$ cat src/rtl/pipe_control_unit.sv
`default_nettype none
// ============================================================================
// Module  : pipe_control_unit
// Brief   : ID-stage decoder with ID/EX, EX/MEM and MEM/WB control registers,
//           load-use stall, IF/ID flush and a multi-cycle MADDU sequencer.
// Revision: 1.0  initial release
// ============================================================================
module pipe_control_unit #(
    parameter int MADDU_LAT = 4,
    parameter int RADDR_W   = 5,
    parameter int LU_DETECT = 1
) (
    input  logic               clk,
    input  logic               rst_n,
    input  logic [5:0]         Opcode,
    input  logic [RADDR_W-1:0] IfId_Rs,
    input  logic [RADDR_W-1:0] IfId_Rt,
    input  logic [RADDR_W-1:0] IdEx_Rt,
    input  logic               BrTaken,
    output logic               Branch,
    output logic               Jump,
    output logic               ExtendSel,
    output logic               Illegal,
    output logic               PcWrite,
    output logic               IfIdWrite,
    output logic               IfIdFlush,
    output logic [7:0]         IdEx_Ctrl,
    output logic [3:0]         ExMem_Ctrl,
    output logic [1:0]         MemWb_Ctrl,
    output logic               MaddBusy
);

    localparam int CNT_W = (MADDU_LAT > 1) ? $clog2(MADDU_LAT) : 1;

    typedef enum logic [0:0] {S_IDLE = 1'b0, S_MADD = 1'b1} state_t;

    state_t             r_state;
    logic [CNT_W-1:0]   r_cnt;
    logic [7:0]         r_idex_ctrl;
    logic               r_idex_madd;
    logic [3:0]         r_exmem_ctrl;
    logic [1:0]         r_memwb_ctrl;

    logic [7:0]         w_bundle;
    logic               w_is_madd;
    logic               w_busy;
    logic               w_lu;

    always_comb begin
        w_bundle  = 8'h00;
        Branch    = 1'b0;
        Jump      = 1'b0;
        ExtendSel = 1'b0;
        Illegal   = 1'b0;
        case (Opcode)
            6'd0, 6'd28: w_bundle = 8'b1100_0010;
            6'd9: begin
                w_bundle  = 8'b0001_0010;
                ExtendSel = 1'b1;
            end
            6'd35: begin
                w_bundle  = 8'b0001_1011;
                ExtendSel = 1'b1;
            end
            6'd43: begin
                w_bundle  = 8'b0001_0100;
                ExtendSel = 1'b1;
            end
            6'd4: begin
                w_bundle  = 8'b0010_0000;
                ExtendSel = 1'b1;
                Branch    = 1'b1;
            end
            6'd2: begin
                ExtendSel = 1'b1;
                Jump      = 1'b1;
            end
            default: Illegal = 1'b1;
        endcase
    end

    assign w_is_madd = (Opcode == 6'd28);

    // A MADDU in EX freezes the front end until its counter drains to zero.
    assign w_busy = (r_state == S_MADD) && (r_cnt != '0) && r_idex_madd;

    assign w_lu = (LU_DETECT != 0) && r_idex_ctrl[3] && (IdEx_Rt != '0) &&
                  ((IdEx_Rt == IfId_Rs) || (IdEx_Rt == IfId_Rt)) && !w_busy;

    assign PcWrite    = !(w_busy || w_lu);
    assign IfIdWrite  = !(w_busy || w_lu);
    assign IfIdFlush  = !w_busy && !w_lu && (Jump || (Branch && BrTaken));
    assign MaddBusy   = w_busy;
    assign IdEx_Ctrl  = r_idex_ctrl;
    assign ExMem_Ctrl = r_exmem_ctrl;
    assign MemWb_Ctrl = r_memwb_ctrl;

    always_ff @(posedge clk) begin
        if (!rst_n) begin
            r_state      <= S_IDLE;
            r_cnt        <= '0;
            r_idex_ctrl  <= 8'h00;
            r_idex_madd  <= 1'b0;
            r_exmem_ctrl <= 4'h0;
            r_memwb_ctrl <= 2'b00;
        end else if (w_busy) begin
            r_cnt        <= r_cnt - CNT_W'(1);
            r_exmem_ctrl <= 4'h0;
            r_memwb_ctrl <= r_exmem_ctrl[1:0];
        end else if (w_lu) begin
            r_state      <= S_IDLE;
            r_idex_ctrl  <= 8'h00;
            r_idex_madd  <= 1'b0;
            r_exmem_ctrl <= r_idex_ctrl[3:0];
            r_memwb_ctrl <= r_exmem_ctrl[1:0];
        end else begin
            r_idex_ctrl  <= w_bundle;
            r_idex_madd  <= w_is_madd;
            r_exmem_ctrl <= r_idex_ctrl[3:0];
            r_memwb_ctrl <= r_exmem_ctrl[1:0];
            if (w_is_madd && (MADDU_LAT > 1)) begin
                r_state <= S_MADD;
                r_cnt   <= CNT_W'(MADDU_LAT - 1);
            end else begin
                r_state <= S_IDLE;
                r_cnt   <= '0;
            end
        end
    end

endmodule
`default_nettype wire

$ cat config.mk
export PLATFORM = asap7
export DESIGN_NAME = pipe_control_unit
export DESIGN_NICKNAME = d
export VERILOG_FILES = /design/src/rtl/pipe_control_unit.sv
export SDC_FILE = /design/constraint.sdc
export NUM_CORES = 1
export LEC_CHECK = 0
export ABC_AREA = 1
export BUFFER_PORTS_ARGS = -buffer_cell BUFx3_ASAP7_75t_R
export CELL_PAD_IN_SITES_DETAIL_PLACEMENT = 1
export CELL_PAD_IN_SITES_GLOBAL_PLACEMENT = 2
export CORE_ASPECT_RATIO = 1.25
export CORE_MARGIN = 1
export CORE_UTILIZATION = 32
export CORNER = WC
export DETAILED_ROUTE_END_ITERATION = 10
export PLACE_DENSITY_LB_ADDON = 0.12
export SLEW_MARGIN = 20
export SYNTH_ARGS = -nofsm -noshare
export SYNTH_HDL_FRONTEND = slang
export SYNTH_SLANG_ARGS = --single-unit
$ cat constraint.sdc
# times in ps, capacitances in fF
create_clock -name clk -period 780 [get_ports clk]
set_input_delay 78 -clock clk [delete_from_list [all_inputs] [get_ports clk]]
set_output_delay 78 -clock clk [all_outputs]
set_load 3 [all_outputs]
$ cat asap7_excerpts/config.mk
# From asap7/config.mk (excerpt)
# The design's config.mk overrides what is set with ?=.
export DONT_USE_CELLS          = *x1p*_ASAP7* *xp*_ASAP7*
export DONT_USE_CELLS          += SDF* ICG*
export IO_PLACER_H             ?= M4
export IO_PLACER_V             ?= M5
export MIN_ROUTING_LAYER       ?= M2
export MIN_CLK_ROUTING_LAYER   ?= M4
export MAX_ROUTING_LAYER       ?= M7
$ cat asap7_excerpts/tech.lef
# From asap7/lef/asap7_tech_1x_201209.lef (excerpt)
LAYER M1
  TYPE ROUTING ;
  DIRECTION VERTICAL ;
  PITCH 0.036 ;
  WIDTH 0.018 ;
END M1
LAYER M2
  TYPE ROUTING ;
  DIRECTION HORIZONTAL ;
  WIDTH 0.018 ;
  PITCH 0.045 0.036 ;
END M2
LAYER M3
  TYPE ROUTING ;
  DIRECTION VERTICAL ;
  PITCH 0.036 ;
  WIDTH 0.018 ;
END M3
LAYER M4
  TYPE ROUTING ;
  DIRECTION HORIZONTAL ;
  PITCH 0.048 ;
  WIDTH 0.024 ;
END M4
LAYER M5
  TYPE ROUTING ;
  DIRECTION VERTICAL ;
  PITCH 0.048 ;
  WIDTH 0.024 ;
END M5
LAYER M6
  TYPE ROUTING ;
  DIRECTION HORIZONTAL ;
  PITCH 0.064 ;
  WIDTH 0.032 ;
END M6
LAYER M7
  TYPE ROUTING ;
  DIRECTION VERTICAL ;
  PITCH 0.064 ;
  WIDTH 0.032 ;
  TYPE ROUTING ;
  DIRECTION VERTICAL ;
END M7
# From asap7/lef/asap7sc7p5t_28_R_1x_220121a.lef (excerpt)
SITE asap7sc7p5t
  CLASS CORE ;
  SIZE 0.054 BY 0.270 ;
END asap7sc7p5t
$ cat asap7_excerpts/setRC.tcl
# From asap7/setRC.tcl (excerpt)
# kohm/um and fF/um, for estimates until the routed wires are extracted.
set_layer_rc -layer M2 -resistance 4.62311E-02 -capacitance 1.84542E-01
set_layer_rc -layer M3 -resistance 3.63251E-02 -capacitance 1.53955E-01
set_layer_rc -layer M4 -resistance 2.03083E-02 -capacitance 1.89434E-01
set_layer_rc -layer M5 -resistance 1.93005E-02 -capacitance 1.71593E-01
set_layer_rc -layer M6 -resistance 1.18619E-02 -capacitance 1.76146E-01
set_layer_rc -layer M7 -resistance 1.25311E-02 -capacitance 1.47030E-01
set_wire_rc -signal -resistance 3.23151E-02 -capacitance 1.73323E-01
set_wire_rc -clock -resistance 5.13971E-02 -capacitance 1.44549E-01
$ cat asap7_excerpts/cells.lib
/* An excerpt, not the whole library; the values are those that the flow read. Cells: for some kinds
   of gate, the type with the most instances after synthesis of the first run. It also covers part
   of the worst setup path after layout of the first run. Delay tables are given for some arcs of
   that path. Where several tables fit an arc's edges, the slowest sets its delay; tables that set
   no delay on this path are left out. Further tables are examples, with their first few index
   points only. All files have the units and conditions of the first. Other cells, attributes and
   tables are omitted. */
/* asap7/lib/NLDM/asap7sc7p5t_AO_RVT_SS_nldm_211120.lib.gz */
library (asap7sc7p5t_AO_RVT_SS_nldm_211120) {
  delay_model : table_lookup;
  capacitive_load_unit (1,ff);
  leakage_power_unit : "1pW";
  time_unit : "1ps";
  voltage_unit : "1V";
  nom_temperature : 100;
  nom_voltage : 0.63;
  operating_conditions (PVT_0P63V_100C) {
    process : 1;
    temperature : 100;
    voltage : 0.63;
  }
  lu_table_template (delay_template_7x7_x1) {
    variable_1 : input_net_transition;
    variable_2 : total_output_net_capacitance;
  }
  cell (AOI211x1_ASAP7_75t_R) {
    area : 0.17496;
    pin (Y) {
      direction : output;
      function : "(!A1 * !B * !C) + (!A2 * !B * !C)";
      timing () {
        related_pin : "B";
        timing_sense : negative_unate;
        timing_type : combinational;
        when : "(!A1 * A2 * !C)";
        cell_fall (delay_template_7x7_x1) {
          index_1 ("5, 10, 20, 40, 80, 160, 320");
          index_2 ("0.72, 1.44, 2.88, 5.76, 11.52, 23.04, 46.08");
          values ( \
            "10.9944, 14.5645, 21.6258, 35.6775, 63.5785, 119.233, 230.519", \
            "12.824, 16.4376, 23.4913, 37.5721, 65.4399, 121.032, 232.321", \
            "16.5387, 20.1726, 27.2926, 41.1416, 69.2778, 124.856, 235.978", \
            "22.6223, 27.4032, 34.9997, 49.0345, 76.8372, 132.306, 243.378", \
            "31.2695, 37.7163, 48.2939, 64.6342, 92.4876, 147.659, 258.157", \
            "43.4259, 52.4157, 67.1162, 89.456, 123.36, 179.266, 289.557", \
            "61.2213, 73.3005, 93.5157, 124.035, 171.409, 241.045, 352.756" \
          );
        }
      }
    }
    pin (A1) {
      direction : input;
      capacitance : 0.760731;
    }
    pin (A2) {
      direction : input;
      capacitance : 0.842862;
    }
    pin (B) {
      direction : input;
      capacitance : 0.820116;
    }
    pin (C) {
      direction : input;
      capacitance : 0.904409;
    }
  }
}
/* asap7/lib/NLDM/asap7sc7p5t_INVBUF_RVT_SS_nldm_220122.lib.gz */
library (asap7sc7p5t_INVBUF_RVT_SS_nldm_211120) {
  cell (INVx1_ASAP7_75t_R) {
    area : 0.04374;
    leakage_power () {
      value : 707.158;
    }
    pin (Y) {
      direction : output;
      function : "!A";
    }
    pin (A) {
      direction : input;
      capacitance : 0.578766;
    }
  }
}
/* asap7/lib/NLDM/asap7sc7p5t_SEQ_RVT_SS_nldm_220123.lib */
library (asap7sc7p5t_SEQ_RVT_SS_nldm_220123) {
  lu_table_template (delay_template_7x7) {
    variable_1 : input_net_transition;
    variable_2 : total_output_net_capacitance;
  }
  power_lut_template (passive_power_template_7x1) {
    variable_1 : input_transition_time;
  }
  cell (DFFHQNx1_ASAP7_75t_R) {
    area : 0.2916;
    leakage_power () {
      value : 3148.24;
    }
    pin (QN) {
      direction : output;
      function : "IQN";
      timing () {
        related_pin : "CLK";
        timing_sense : non_unate;
        timing_type : rising_edge;
        cell_fall (delay_template_7x7) {
          index_1 ("5, 10, 20, 40, 80, 160, 320");
          index_2 ("0.72, 1.44, 2.88, 5.76, 11.52, 23.04, 46.08");
          values ( \
            "68.9433, 77.2515, 90.3294, 109.369, 140.568, 197.644, 309.42", \
            "70.7562, 79.0601, 92.1511, 111.196, 142.39, 199.458, 311.233", \
            "74.375, 82.6789, 95.7604, 114.813, 145.952, 203.077, 314.854", \
            "81.2066, 89.5065, 102.591, 121.647, 152.842, 209.916, 321.694", \
            "91.8459, 100.137, 113.216, 132.27, 163.476, 220.554, 332.333", \
            "106.723, 115.02, 128.135, 147.19, 178.431, 235.508, 347.295", \
            "127.73, 135.986, 149.019, 168.13, 199.333, 256.593, 368.331" \
          );
        }
      }
    }
    pin (CLK) {
      direction : input;
      capacitance : 0.446638;
      internal_power () {
        when : "(!D * !QN)";
        fall_power (passive_power_template_7x1) {
          index_1 ("5, 10, 20");
          values ( \
            "0.451302, 0.449199, 0.445102" \
          );
        }
      }
    }
    pin (D) {
      direction : input;
      capacitance : 0.524726;
    }
    ff (IQN,IQNN) {
      clocked_on : "CLK";
      next_state : "!D";
    }
  }
}
/* asap7/lib/NLDM/asap7sc7p5t_SIMPLE_RVT_SS_nldm_211120.lib.gz */
library (asap7sc7p5t_SIMPLE_RVT_SS_nldm_211120) {
  cell (NAND2x1_ASAP7_75t_R) {
    area : 0.08748;
    leakage_power () {
      value : 1019.9;
    }
    pin (Y) {
      direction : output;
      function : "(!A) + (!B)";
    }
    pin (A) {
      direction : input;
      capacitance : 0.924899;
    }
    pin (B) {
      direction : input;
      capacitance : 0.924444;
    }
  }
  cell (NOR2x1_ASAP7_75t_R) {
    area : 0.08748;
    leakage_power () {
      value : 1352.53;
    }
    pin (Y) {
      direction : output;
      function : "(!A * !B)";
    }
    pin (A) {
      direction : input;
      capacitance : 0.940205;
    }
    pin (B) {
      direction : input;
      capacitance : 0.955654;
    }
  }
}
---- Word level (Yosys, flattened, before mapping) ----
Index checks and enable logic that the tools add are counted.
storage, ports and cells
  output and inout port bits .............. 22
  bits in registers ....................... 18
cells by class
  bitwise operators ....................... 1
  $add $sub $neg .......................... 1
  reduce and logical (&&, ||, !) cells .... 21
  equal/unequal tests ..................... 9
  mux-type cells .......................... 12
operators with widths
  operator                                                            number
  8-bit one-hot mux with 5 select lines                               1
  6-bit == test, second input constant                                2
  5-bit == test                                                       2
  1-bit logical AND                                                   8
  8-bit 2-to-1 mux                                                    1
  1-bit 2-to-1 mux                                                    7
  7-bit OR reduction                                                  1
  6-bit by 2-bit == test with 1-bit output, second input constant     1
  6-bit by 3-bit == test with 1-bit output, second input constant     1
  6-bit by 4-bit == test with 1-bit output, second input constant     1
  6-bit by 5-bit == test with 1-bit output, second input constant     1
  6-bit logical NOT                                                   1
  2-bit 2-to-1 mux                                                    3
  5-bit nonzero test                                                  1
  5-bit OR reduction                                                  1
  2-bit OR reduction                                                  2
  1-bit logical NOT                                                   3
  1-bit logical OR                                                    3
  2-bit != test, second input constant                                1
  2-bit nonzero test                                                  1
  2-bit by 1-bit subtractor with 2-bit output, second input constant  1
  1-bit inverter                                                      1

---- Depth between registers and ports, before layout ----
Gate-level depths: netlist of the first run.
  depth in word-level cells ............... 8
  depth in mapped cells ................... 9
  gate-level depth less buffers ........... 7

---- Worst setup path before layout of the first run ----
Ideal clock, no wire load.
  path type ............................... reg2out
  start ................................... register r_cnt[0]
  end ..................................... output port PcWrite
  stages on the path, launching flop included .. 10
  path slack .............................. 338.2 ps
  data arrival time ....................... 363.8 ps
  cells stage by stage .................... DFFHQNx1 INVx2 OA21x2 BUFx12f AOI211x1 OAI21x1 BUFx12f NAND2x1 INVx1 BUFx2
on the way
  cells in the longest elaborated chain, start to end .. 7
ends and longest elaborated chain
  element                             line  source
  start: declaration                  38    logic [CNT_W-1:0] r_cnt;
  start signal: assignment            107   r_cnt <= r_cnt - CNT_W'(1);
  start signal: assignment            123   r_cnt <= CNT_W'(MADDU_LAT - 1);
  2-bit nonzero test (*)              85    assign w_busy = (r_state == S_MADD) && (r_cnt != '0) && r_idex_madd;
  1-bit logical AND (*) (2 in a row)  85
  via MaddBusy                        30    output logic MaddBusy
  1-bit logical NOT                   88    ((IdEx_Rt == IfId_Rs) || (IdEx_Rt == IfId_Rt)) && !w_busy;
  1-bit logical AND                   88
  1-bit logical OR (*)                n/a
  1-bit logical NOT (*)               n/a
  end: declaration                    24    output logic PcWrite,
The timed path passes the listed nets; every way through them passes the cells marked *.

---- Worst setup path in the final report of the first run ----
  start ................................... register r_cnt[0]
  end ..................................... output port IfIdFlush
on the way
  cells in the longest elaborated chain, start to end .. 8
ends and longest elaborated chain
  element                             line    source
  2-bit nonzero test (*)              85
  1-bit logical AND (*) (2 in a row)  85
  1-bit logical NOT (*)               88, 92
  1-bit logical AND                   88
  1-bit logical NOT                   92      assign IfIdFlush = !w_busy && !w_lu && (Jump || (Branch && BrTaken));
  1-bit logical AND (*) (2 in a row)  92
  end: declaration                    26      output logic IfIdFlush,
Mark *: on every way between the ends. The rest lies on a longest branch, timed or not.

---- The excerpt's cells in the synthesized netlist of the first run ----
instances and area
  cell type                      number  area of all instances (µm²)
  INVx1                          22      0.962
  NAND2x1                        17      1.487
  DFFHQNx1                       14      4.082
  NOR2x1                         12      1.050
  AOI211x1                       1       0.175
  types not in the excerpt (18)  64      7.669
  all cells                      130     15.426

---- Slew, load and delay along the final worst setup path of the first run ----
Loads are pin plus wire capacitance. Wire resistance can move a delay away from a plain table lookup.
launch
  path type ............................... reg2out
  clock arrival at the launching flip-flop .. 61.3 ps
arcs
  cell type  pins       edge in and out  input wire delay (ps)  input slew (ps)  output load (fF)  cell delay (ps)  output arrival (ps)
  DFFHQNx1   CLK to QN  rise to fall     0.0                    37.9             1.74              91.4             152.7
  INVx2      A to Y     fall to rise     0.1                    43.6             2.24              23.6             176.5
  OA21x2     A1 to Y    rise to rise     0.1                    27.9             9.10              63.3             239.9
  AOI211x1   B to Y     rise to fall     1.1                    76.0             1.26              35.1             276.1
  OAI21x1    B to Y     fall to rise     0.1                    40.5             0.58              16.5             292.7
  BUFx2      A to Y     rise to rise     0.0                    22.3             14.03             71.4             364.1
  AND3x2     B to Y     rise to rise     2.6                    110.4            0.73              59.9             426.6
  BUFx3      A to Y     rise to rise     0.1                    21.7             3.14              32.0             458.7
end of the path
  data arrival time ....................... 458.9 ps
  required time ........................... 702.0 ps
  path slack .............................. 243.1 ps

==> results.py, run 1 <==
metrics = {
    "worst_setup_path": {
        "cp_num_buf_inv": 3,
        "endpoint_kind": "output pin",
        "slowest_stage": "DFFHQNx1",
        "crit_family": "buffers and inverters",
        "required_ps": 702,
        "cpPeakStageDelay_ps": 91,
        "crit_arrival_ps": 459,
        "startpoint": "r_cnt[0]$_SDFFE_PN0P_",
        "critPathMaxFanout": 12,
        "start_kind": "flip-flop",
        "crit_type": "reg -> out",
        "reg2reg_from": "r_cnt[0]$_SDFFE_PN0P_",
        "path_cells": "INVx2 -> OA21x2 -> AOI211x1 -> OAI21x1 -> BUFx2 -> AND3x2 -> BUFx3",
    },
    "clock_tree": {
        "post-cts-setup-buffers": 0,
        "clk_latency_ps": 61,
        "cts-root-buf": "BUFx2",
        "cts_resized": 0,
        "cts-htree-levels": 1,
        "clk_pin_slew_ps": 38,
        "clock_sinks": 14,
        "cts_inserted_buffers": 3,
        "cts_tree": "built",
        "hold_buffers": 0,
        "cts_buffer_depth": 2,
    },
    "global_routing": {
        "grt_max_degree": 15,
        "grt_overflow": 0,
        "m3_usage_pct": 9.35,
        "grt_pass1_wl_um": 498,
        "grt.total_usage_pct": 4.82,
        "m2_usage_pct": 8.56,
        "busiest_layer": "M3",
        "first_global_vias": 1217,
        "grt_use_m4_pct": 2.19,
    },
    "synth": {
        "yosys_warnings": 1,
        "ys_ff_latch": 14,
        "syn_avg_cell_area_um2": 0.119,
        "yosysSeqAreaShare_pct": 26.5,
        "synth_nets": 154,
        "syn_area_um2": 15.4,
        "synth.distinct_cells": 23,
        "synthCells": 130,
    },
    "floorplanning": {
        "die_area_um2": 80.2,
        "row_count": 28,
        "die_h_um": 9.76,
        "die_width_um": 8.21,
        "core_area_um2": 46.5,
        "num_io_pins": 46,
        "start_util_pct": 33.1,
    },
    "timing": {
        "finalCriticalPeriod_ps": 537,
        "finalHoldViolCount": 0,
        "setup_viol": 0,
        "fmax_ghz": 1.86,
        "period_share_pct": 68.8,
        "maxSlewViolCount": 0,
        "tightest_slew_ps": 207,
        "tns_ps": 0,
        "rsz0062_at_grt": "false",
        "slew-limit-headroom_pct": 35.4,
        "clock_skew_ps": 4.41,
    },
    "final_layout": {
        "stdcell_count": 225,
        "nFillCells": 324,
        "multi_input_area_um2": 9.08,
        "regArea_um2": 4.08,
        "num_antenna_cells": 0,
        "final_net_count": 195,
        "area_growth_syn_to_layout_pct": 30.3,
        "drive_gt1_share_pct": 39.6,
    },
    "drt": {
        "wl_um": 291,
        "drt.antenna.violating_nets": 0,
        "routed_via_density": 4.86,
        "drt-wirelength-per-cell_um": 1.29,
        "via_count": 1094,
        "drc": 0,
        "firstDrtPassIters": 2,
        "drt_iter0_markers": 8,
    },
    "placement": {
        "gp_congestion": 0.489,
        "hpwl_um": 266,
        "placedCellCount": 222,
        "portBuffers": 45,
    },
    "pwr": {
        "power_density_nw_per_um2": 1670,
        "ir_drop_mv": 0.382,
        "power.leakage_nw": 270,
    },
    "outcome": {
        "status": "finished clean",
    },
    "min_path": {
        "holdCritStartpoint": "rst_n",
        "hp-class": "in -> reg",
    },
    "flow_run": {
        "maxCapViolCount": 0,
    },
}
-- sequential cells by signal (all words and copies together), names as in the netlist --
register,cells
IdEx_Ctrl,6
r_cnt,2
ExMem_Ctrl,3
MemWb_Ctrl,2
r_state,1
-- routing by layer --
metal	vias to the layer above	routed length [um]	part of all wire, %
M6	0	0	0
M5	0	25	8.6
M2	534	100	34
M1	478	-	-
M4	21	27	9.3
M7	-	0	0
M3	61	137	47
-- worst reg2reg max path: stages, from the launching register on --
cell and delay (ps):
DFFHQNx1 91, INVx2 21, OA21x2 62, INVx1 113
AO21x1 67, NAND2x2 18, AOI21x1 19
-- per-stage QoR --
stage,hold slack (ps),setup slack [ps],utilization (%),cell area [um^2],power [mW]
after floorplan,76.9,338,-,15.4,0.0227
after CTS,40.5,239,43.2,20.1,0.0339
after detailed placement,81.1,307,42.7,19.9,0.0263
after global placement,79.9,314,42.7,19.9,0.0261
final,41.2,243,43.2,20.1,0.0336
after global routing,39.4,222,43.2,20.1,0.0346
-- Yosys cell counts --
cell type / n / area, um^2
XNOR2x2: 9 / 1.44
NOR2x1: 12 / 1.05
OAI21x1: 1 / 0.117
NAND2x2: 1 / 0.146
AND4x1: 4 / 0.408
AND3x2: 1 / 0.102
NOR3x1: 2 / 0.321
BUFx6f: 1 / 0.146
AO21x1: 3 / 0.262
NAND3x1: 7 / 1.12
XOR2x2: 1 / 0.160
BUFx2: 7 / 0.510
AND3x1: 9 / 0.787
OR3x1: 1 / 0.0875
OA21x2: 1 / 0.102
INVx1: 22 / 0.962
DFFHQNx1: 14 / 4.08
INVx2: 2 / 0.117
AND2x2: 3 / 0.262
BUFx12f: 2 / 0.525
NAND2x1: 17 / 1.49
AOI21x1: 9 / 1.05
AOI211x1: 1 / 0.175
-- cells in the final DEF (no fill, tap or decap), types with 4 or more instances in the layout --
master | netlist | layout
AND3x1 | 9 | 9
AND4x1 | 4 | 4
AOI21x1 | 9 | 9
BUFx2 | 7 | 4
BUFx3 | 0 | 45
DFFHQNx1 | 14 | 14
INVx1 | 22 | 22
NAND2x1 | 17 | 17
NAND3x1 | 7 | 7
NOR2x1 | 12 | 12
XNOR2x2 | 9 | 9
-- report_power, final --
group | internal [mW] | leakage (nW) | switching (mW)
Sequential | 0.0168 | 35.2 | 0.0000516
Clock | 0.00310 | 2.83 | 0.00503
Combinational | 0.00463 | 232 | 0.00365
-- worst paths after layout --
kind | endpoint | slack [ps] | cells after the start
max | IfIdFlush | 243 | 7
min | ExMem_Ctrl[0]$_SDFF_PP0_ | 41 | 2
max reg2reg | r_cnt[1]$_SDFFE_PN0P_ | 370 | 6
min reg2reg | MemWb_Ctrl[1]$_SDFF_PN0_ | 77 | 1
-- cell type report --
cell class,instances,share of cell area [%]
repair buffers,46,19.9
inverters,24,5.37
well taps,56,8.12
multi-input cells,82,45.2
flip-flops and latches,14,20.3
clock buffers,3,1.09
-- logic make-up (layout without fill, tap and decap cells) --
logic type      count (synthesis)  in the layout  synth area share [%]
simple gates                   57             57                  37.4
compound gates                 15             15                  11.1
flops                          14             14                  26.5
xor+xnor                       10             10                  10.4
buf+inv                        34             73                  14.7
Power figures use the tool's default switching activity.
==> run 2, diff against run 1 <==
Settings changed: CORE_UTILIZATION 32 to 27.
Clock period 780 ps to 450 ps, I/O delays scaled along.
==> run 2 against run 1 <==
Compared with the run above: first-iteration DRC count stayed put; combinational power is 72% higher; largest cell class unchanged; flip-flop and latch count stayed put; largest power group unchanged.
==> results.py, run 2 (same netlist as run 1, synthesis figures left out) <==
metrics = {
    "worst_setup_path": {
        "crit_type": "reg -> out",
        "required_ps": 405,
        "cpPeakStageDelay_ps": 92,
        "r2r_cells": 7,
        "critPathMaxFanout": 5,
        "cp_num_buf_inv": 3,
        "path_cells": "INVx2 -> OA21x2 -> AOI211x1 -> OAI21x1 -> NAND2x1 -> INVx1 -> BUFx3",
        "endpoint_kind": "output pin",
        "crit_arrival_ps": 375,
        "start_kind": "flip-flop",
        "crit_family": "compound AO/OA/AOI/OAI gates",
        "slowest_stage": "DFFHQNx1",
        "path_depth": 7,
    },
    "clock_tree": {
        "cts_tree": "built",
        "cts-root-buf": "BUFx2",
        "clock_sinks": 14,
        "clk_latency_ps": 63,
        "clk_pin_slew_ps": 41,
        "cts_resized": 0,
        "cts_inserted_buffers": 3,
        "hold_buffers": 0,
        "cts-htree-levels": 1,
        "cts_buffer_depth": 2,
        "post-cts-setup-buffers": 0,
    },
    "final_layout": {
        "num_antenna_cells": 0,
        "final_core_util_pct": 36.7,
        "largest_reg_flops": 6,
        "final_net_count": 197,
        "area_growth_syn_to_layout_pct": 33.2,
        "drive_gt1_share_pct": 40.7,
        "layout_commonest_cell": "BUFx3",
        "fin_area_um2": 20.5,
        "stdcell_count": 234,
        "final_cell_mix": "BUFx3, INVx1, NAND2x1, DFFHQNx1, NOR2x1",
    },
    "timing": {
        "whs_ps": 6.05,
        "clock_skew_ps": 4.77,
        "tns_ps": 0,
        "rsz0062_at_grt": "false",
        "setup_viol": 0,
        "maxSlewViolCount": 0,
        "fmax_ghz": 2.38,
        "period_share_pct": 93.2,
        "finalCriticalPeriod_ps": 420,
        "finalHoldViolCount": 0,
        "tightest_slew_ps": 201,
        "slew-limit-headroom_pct": 37.3,
    },
    "placement": {
        "portBuffers": 45,
        "placedCellCount": 230,
        "hpwl_um": 282,
        "gp_congestion": 0.504,
        "place_area_um2": 20.2,
    },
    "drt": {
        "routed_via_density": 4.73,
        "m3_length_um": 159,
        "wl_m2_um": 107,
        "drt-wirelength-per-cell_um": 1.32,
        "wl_um": 308,
        "wl_m4_um": 20,
        "drt_iter0_markers": 8,
        "via_count": 1106,
        "drc": 0,
        "firstDrtPassIters": 2,
        "drt.antenna.violating_nets": 0,
    },
    "global_routing": {
        "first_global_vias": 1254,
        "grt_overflow": 0,
        "grt.total_usage_pct": 4.52,
        "grt_max_degree": 12,
        "grt_pass1_wl_um": 532,
    },
    "floorplanning": {
        "die_area_um2": 91.5,
        "die_width_um": 8.76,
        "core_area_um2": 56.0,
        "start_util_pct": 27.5,
        "num_io_pins": 46,
        "die_h_um": 10.5,
        "row_count": 31,
    },
    "pwr": {
        "power.leakage_nw": 276,
        "ir_drop_mv": 0.561,
        "power_density_nw_per_um2": 3010,
    },
    "flow_run": {
        "maxCapViolCount": 0,
    },
    "outcome": {
        "status": "finished clean",
    },
    "min_path": {
        "whs_path_depth": 2,
        "hp-class": "in -> reg",
    },
}
-- run 2: changes by cell type in the layout (fill, tap and decap cells not counted), sizes merged --
cell	change
BUF	+3
-- run 2: power breakdown --
part           switching [mW]  internal [mW]  leakage (nW)
clock                 0.00947        0.00848          4.71
sequential          0.0000880         0.0292          35.2
combinational         0.00638        0.00802           236
total                  0.0159         0.0457           276
-- run 2: final timing paths --
| kind | slack [ps] | endpoint | startpoint |
|---|---|---|---|
| max | 30 | IfIdWrite | r_cnt[0]$_SDFFE_PN0P_ |
| min | 6 | ExMem_Ctrl[2]$_SDFF_PP0_ | rst_n |
| max reg2reg | 92 | IdEx_Ctrl[6]$_SDFFE_PN0N_ | r_cnt[0]$_SDFFE_PN0P_ |
| min reg2reg | 81 | MemWb_Ctrl[1]$_SDFF_PN0_ | ExMem_Ctrl[1]$_SDFF_PP0_ |
-- run 2: area by class of cell --
type                    instances  area [um^2]
fillers                       372         35.5
well taps                      62         1.81
multi-input cells              82         9.08
flip-flops and latches         14         4.08
repair buffers                 48         4.16
inverters                      24         1.08
clock buffers                   4        0.335
-- run 2: through the flow --
stage	power (mW)	setup WS, ps
after floorplan	0.0391	41.2
after global placement	0.0452	82.8
after detailed placement	0.0453	74.4
after CTS	0.0623	24.7
after global routing	0.0640	5.25
final	0.0619	30.5
-- run 2: routing by layer --
metal	GRT usage [%]	vias up	part of all wire [%]
M5	2.97	0	6.5
M2	8.08	553	35
M7	0	-	0
M3	9.48	48	52
M4	1.61	22	6.5
M6	0	0	0
M1	-	483	-
-- run 2: worst reg2reg max path, stage delays in order, from the launching register on --
cell and delay (ps):
DFFHQNx1 92, INVx2 24, OA21x2 42, AOI211x1 21, OAI21x1 31, BUFx2 74, NAND3x1 28, AOI21x1 20
==> run 3, diff against run 2 <==
Settings changed: CTS_CLUSTER_SIZE set to 12, REMOVE_ABC_BUFFERS set to 1.
==> run 3 against run 2 <==
Compared with the run above: combinational power hardly changed; clock power barely moved; maximum frequency is 0.46% lower; critical path depth shrank 2; hold slack improved by 0.26 ps; sequential power barely moved; first-iteration DRC count increased by 50%; wire length is 3.9% higher; die area unchanged; critical path type unchanged; largest cell class unchanged; largest power group unchanged; highest routed layer unchanged.
==> results.py, run 3 (same netlist as run 1, synthesis figures left out) <==
metrics = {
    "global_routing": {
        "grt_pass1_wl_um": 529,
        "first_global_vias": 1186,
        "grt.total_usage_pct": 4.51,
        "grt_max_degree": 12,
        "grt_overflow": 0,
    },
    "timing": {
        "rsz0062_at_grt": "false",
        "finalCriticalPeriod_ps": 421,
        "fmax_ghz": 2.37,
        "tightest_slew_ps": 203,
        "tns_ps": 0,
        "maxSlewViolCount": 0,
        "period_share_pct": 93.7,
        "finalWorstSetupSlack_ps": 28.5,
        "clock_skew_ps": 4.55,
        "whs_ps": 6.31,
        "setup_viol": 0,
        "slew-limit-headroom_pct": 36.4,
        "finalHoldViolCount": 0,
    },
    "placement": {
        "gp_congestion": 0.500,
        "hpwl_um": 294,
        "dp_slack_ps": 81.9,
        "place_area_um2": 20.2,
        "portBuffers": 45,
    },
    "outcome": {
        "status": "finished clean",
    },
    "pwr": {
        "ir_drop_mv": 0.691,
        "power_density_nw_per_um2": 3010,
        "power.leakage_nw": 276,
    },
    "clock_tree": {
        "hold_buffers": 0,
        "clock_sinks": 14,
        "cts_inserted_buffers": 3,
        "cts_buffer_depth": 2,
        "clk_pin_slew_ps": 41,
        "post-cts-setup-buffers": 0,
        "cts_tree": "built",
        "cts_resized": 0,
        "clk_latency_ps": 62,
        "cts-root-buf": "BUFx2",
        "cts-htree-levels": 1,
    },
    "drt": {
        "routed_via_density": 4.73,
        "wl_m2_um": 113,
        "drc": 0,
        "drt-wirelength-per-cell_um": 1.37,
        "m3_length_um": 159,
        "firstDrtPassIters": 2,
        "drt.antenna.violating_nets": 0,
        "drt_iter0_markers": 12,
        "wl_um": 320,
        "wl_m4_um": 26,
        "via_count": 1107,
    },
    "floorplanning": {
        "die_width_um": 8.76,
        "row_count": 31,
        "num_io_pins": 46,
        "start_util_pct": 27.5,
        "die_h_um": 10.5,
        "core_area_um2": 56.0,
        "die_area_um2": 91.5,
    },
    "final_layout": {
        "layout_commonest_cell": "BUFx3",
        "multi_input_area_um2": 9.08,
        "regArea_um2": 4.08,
        "final_net_count": 197,
        "fin_area_um2": 20.5,
        "nFillCells": 365,
        "num_antenna_cells": 0,
        "drive_gt1_share_pct": 40.7,
        "final_cell_mix": "BUFx3, INVx1, NAND2x1, DFFHQNx1, NOR2x1",
        "largest_reg_flops": 6,
        "area_growth_syn_to_layout_pct": 33.2,
    },
    "worst_setup_path": {
        "start_kind": "flip-flop",
        "required_ps": 405,
        "crit_type": "reg -> out",
        "crit_arrival_ps": 376,
        "critPathMaxFanout": 8,
        "endpoint_kind": "output pin",
    },
    "min_path": {
        "hp-class": "in -> reg",
    },
    "flow_run": {
        "maxCapViolCount": 0,
    },
}
[run 3: cell counts in the layout (fill, tap and decap cells not counted)]
No cell type changed its count.
[run 3: where the power goes]
| group | switching, mW | internal, mW | total, mW | leakage [nW] |
|---|---|---|---|---|
| sequential | 0.0000889 | 0.0292 | 0.0293 | 35.2 |
| clock | 0.00952 | 0.00848 | 0.0180 | 4.71 |
| combinational | 0.00640 | 0.00802 | 0.0147 | 236 |
[run 3: worst paths after layout]
path / startpoint / to / slack [ps] / cells after the start
setup / recovery: r_cnt[0]$_SDFFE_PN0P_ / IfIdFlush / 29 / 5
hold / removal: rst_n / ExMem_Ctrl[0]$_SDFF_PP0_ / 6 / 2
setup reg to reg: r_cnt[0]$_SDFFE_PN0P_ / IdEx_Ctrl[3]$_SDFFE_PN0N_ / 83 / 7
hold reg to reg: ExMem_Ctrl[1]$_SDFF_PP0_ / MemWb_Ctrl[1]$_SDFF_PN0_ / 81 / 1
[run 3: layout make-up]
type	count	share of cell area [%]
sequential	14	19.9
multi-input combinational	82	44.2
timing repair buffer	48	20.2
clock buffer	4	1.63
inverter	24	5.25
tap	62	8.80
[run 3: layer usage]
| layer | track usage (%) | share of wire [%] |
|---|---|---|
| M7 | 0 | 0 |
| M6 | 0 | 0 |
| M5 | 2.64 | 6.6 |
| M4 | 1.52 | 8.1 |
| M3 | 9.59 | 50 |
| M2 | 8.21 | 35 |
[run 3: per-stage QoR]
| stage | cells | utilization, % | power, mW |
|---|---|---|---|
| finish | 234 | 36.7 | 0.0619 |
| global route | 234 | 36.7 | 0.0640 |
| floorplan | 120 | - | 0.0389 |
| CTS | 234 | 36.7 | 0.0626 |
| detailed placement | 230 | 36.1 | 0.0454 |
| global placement | 230 | 36.1 | 0.0453 |
[run 3: critical path, stage by stage (launching register included)]
cell and delay, ps:
DFFHQNx1 92, INVx2 21, OA21x2 48, INVx1 61, AND3x2 58, BUFx3 32
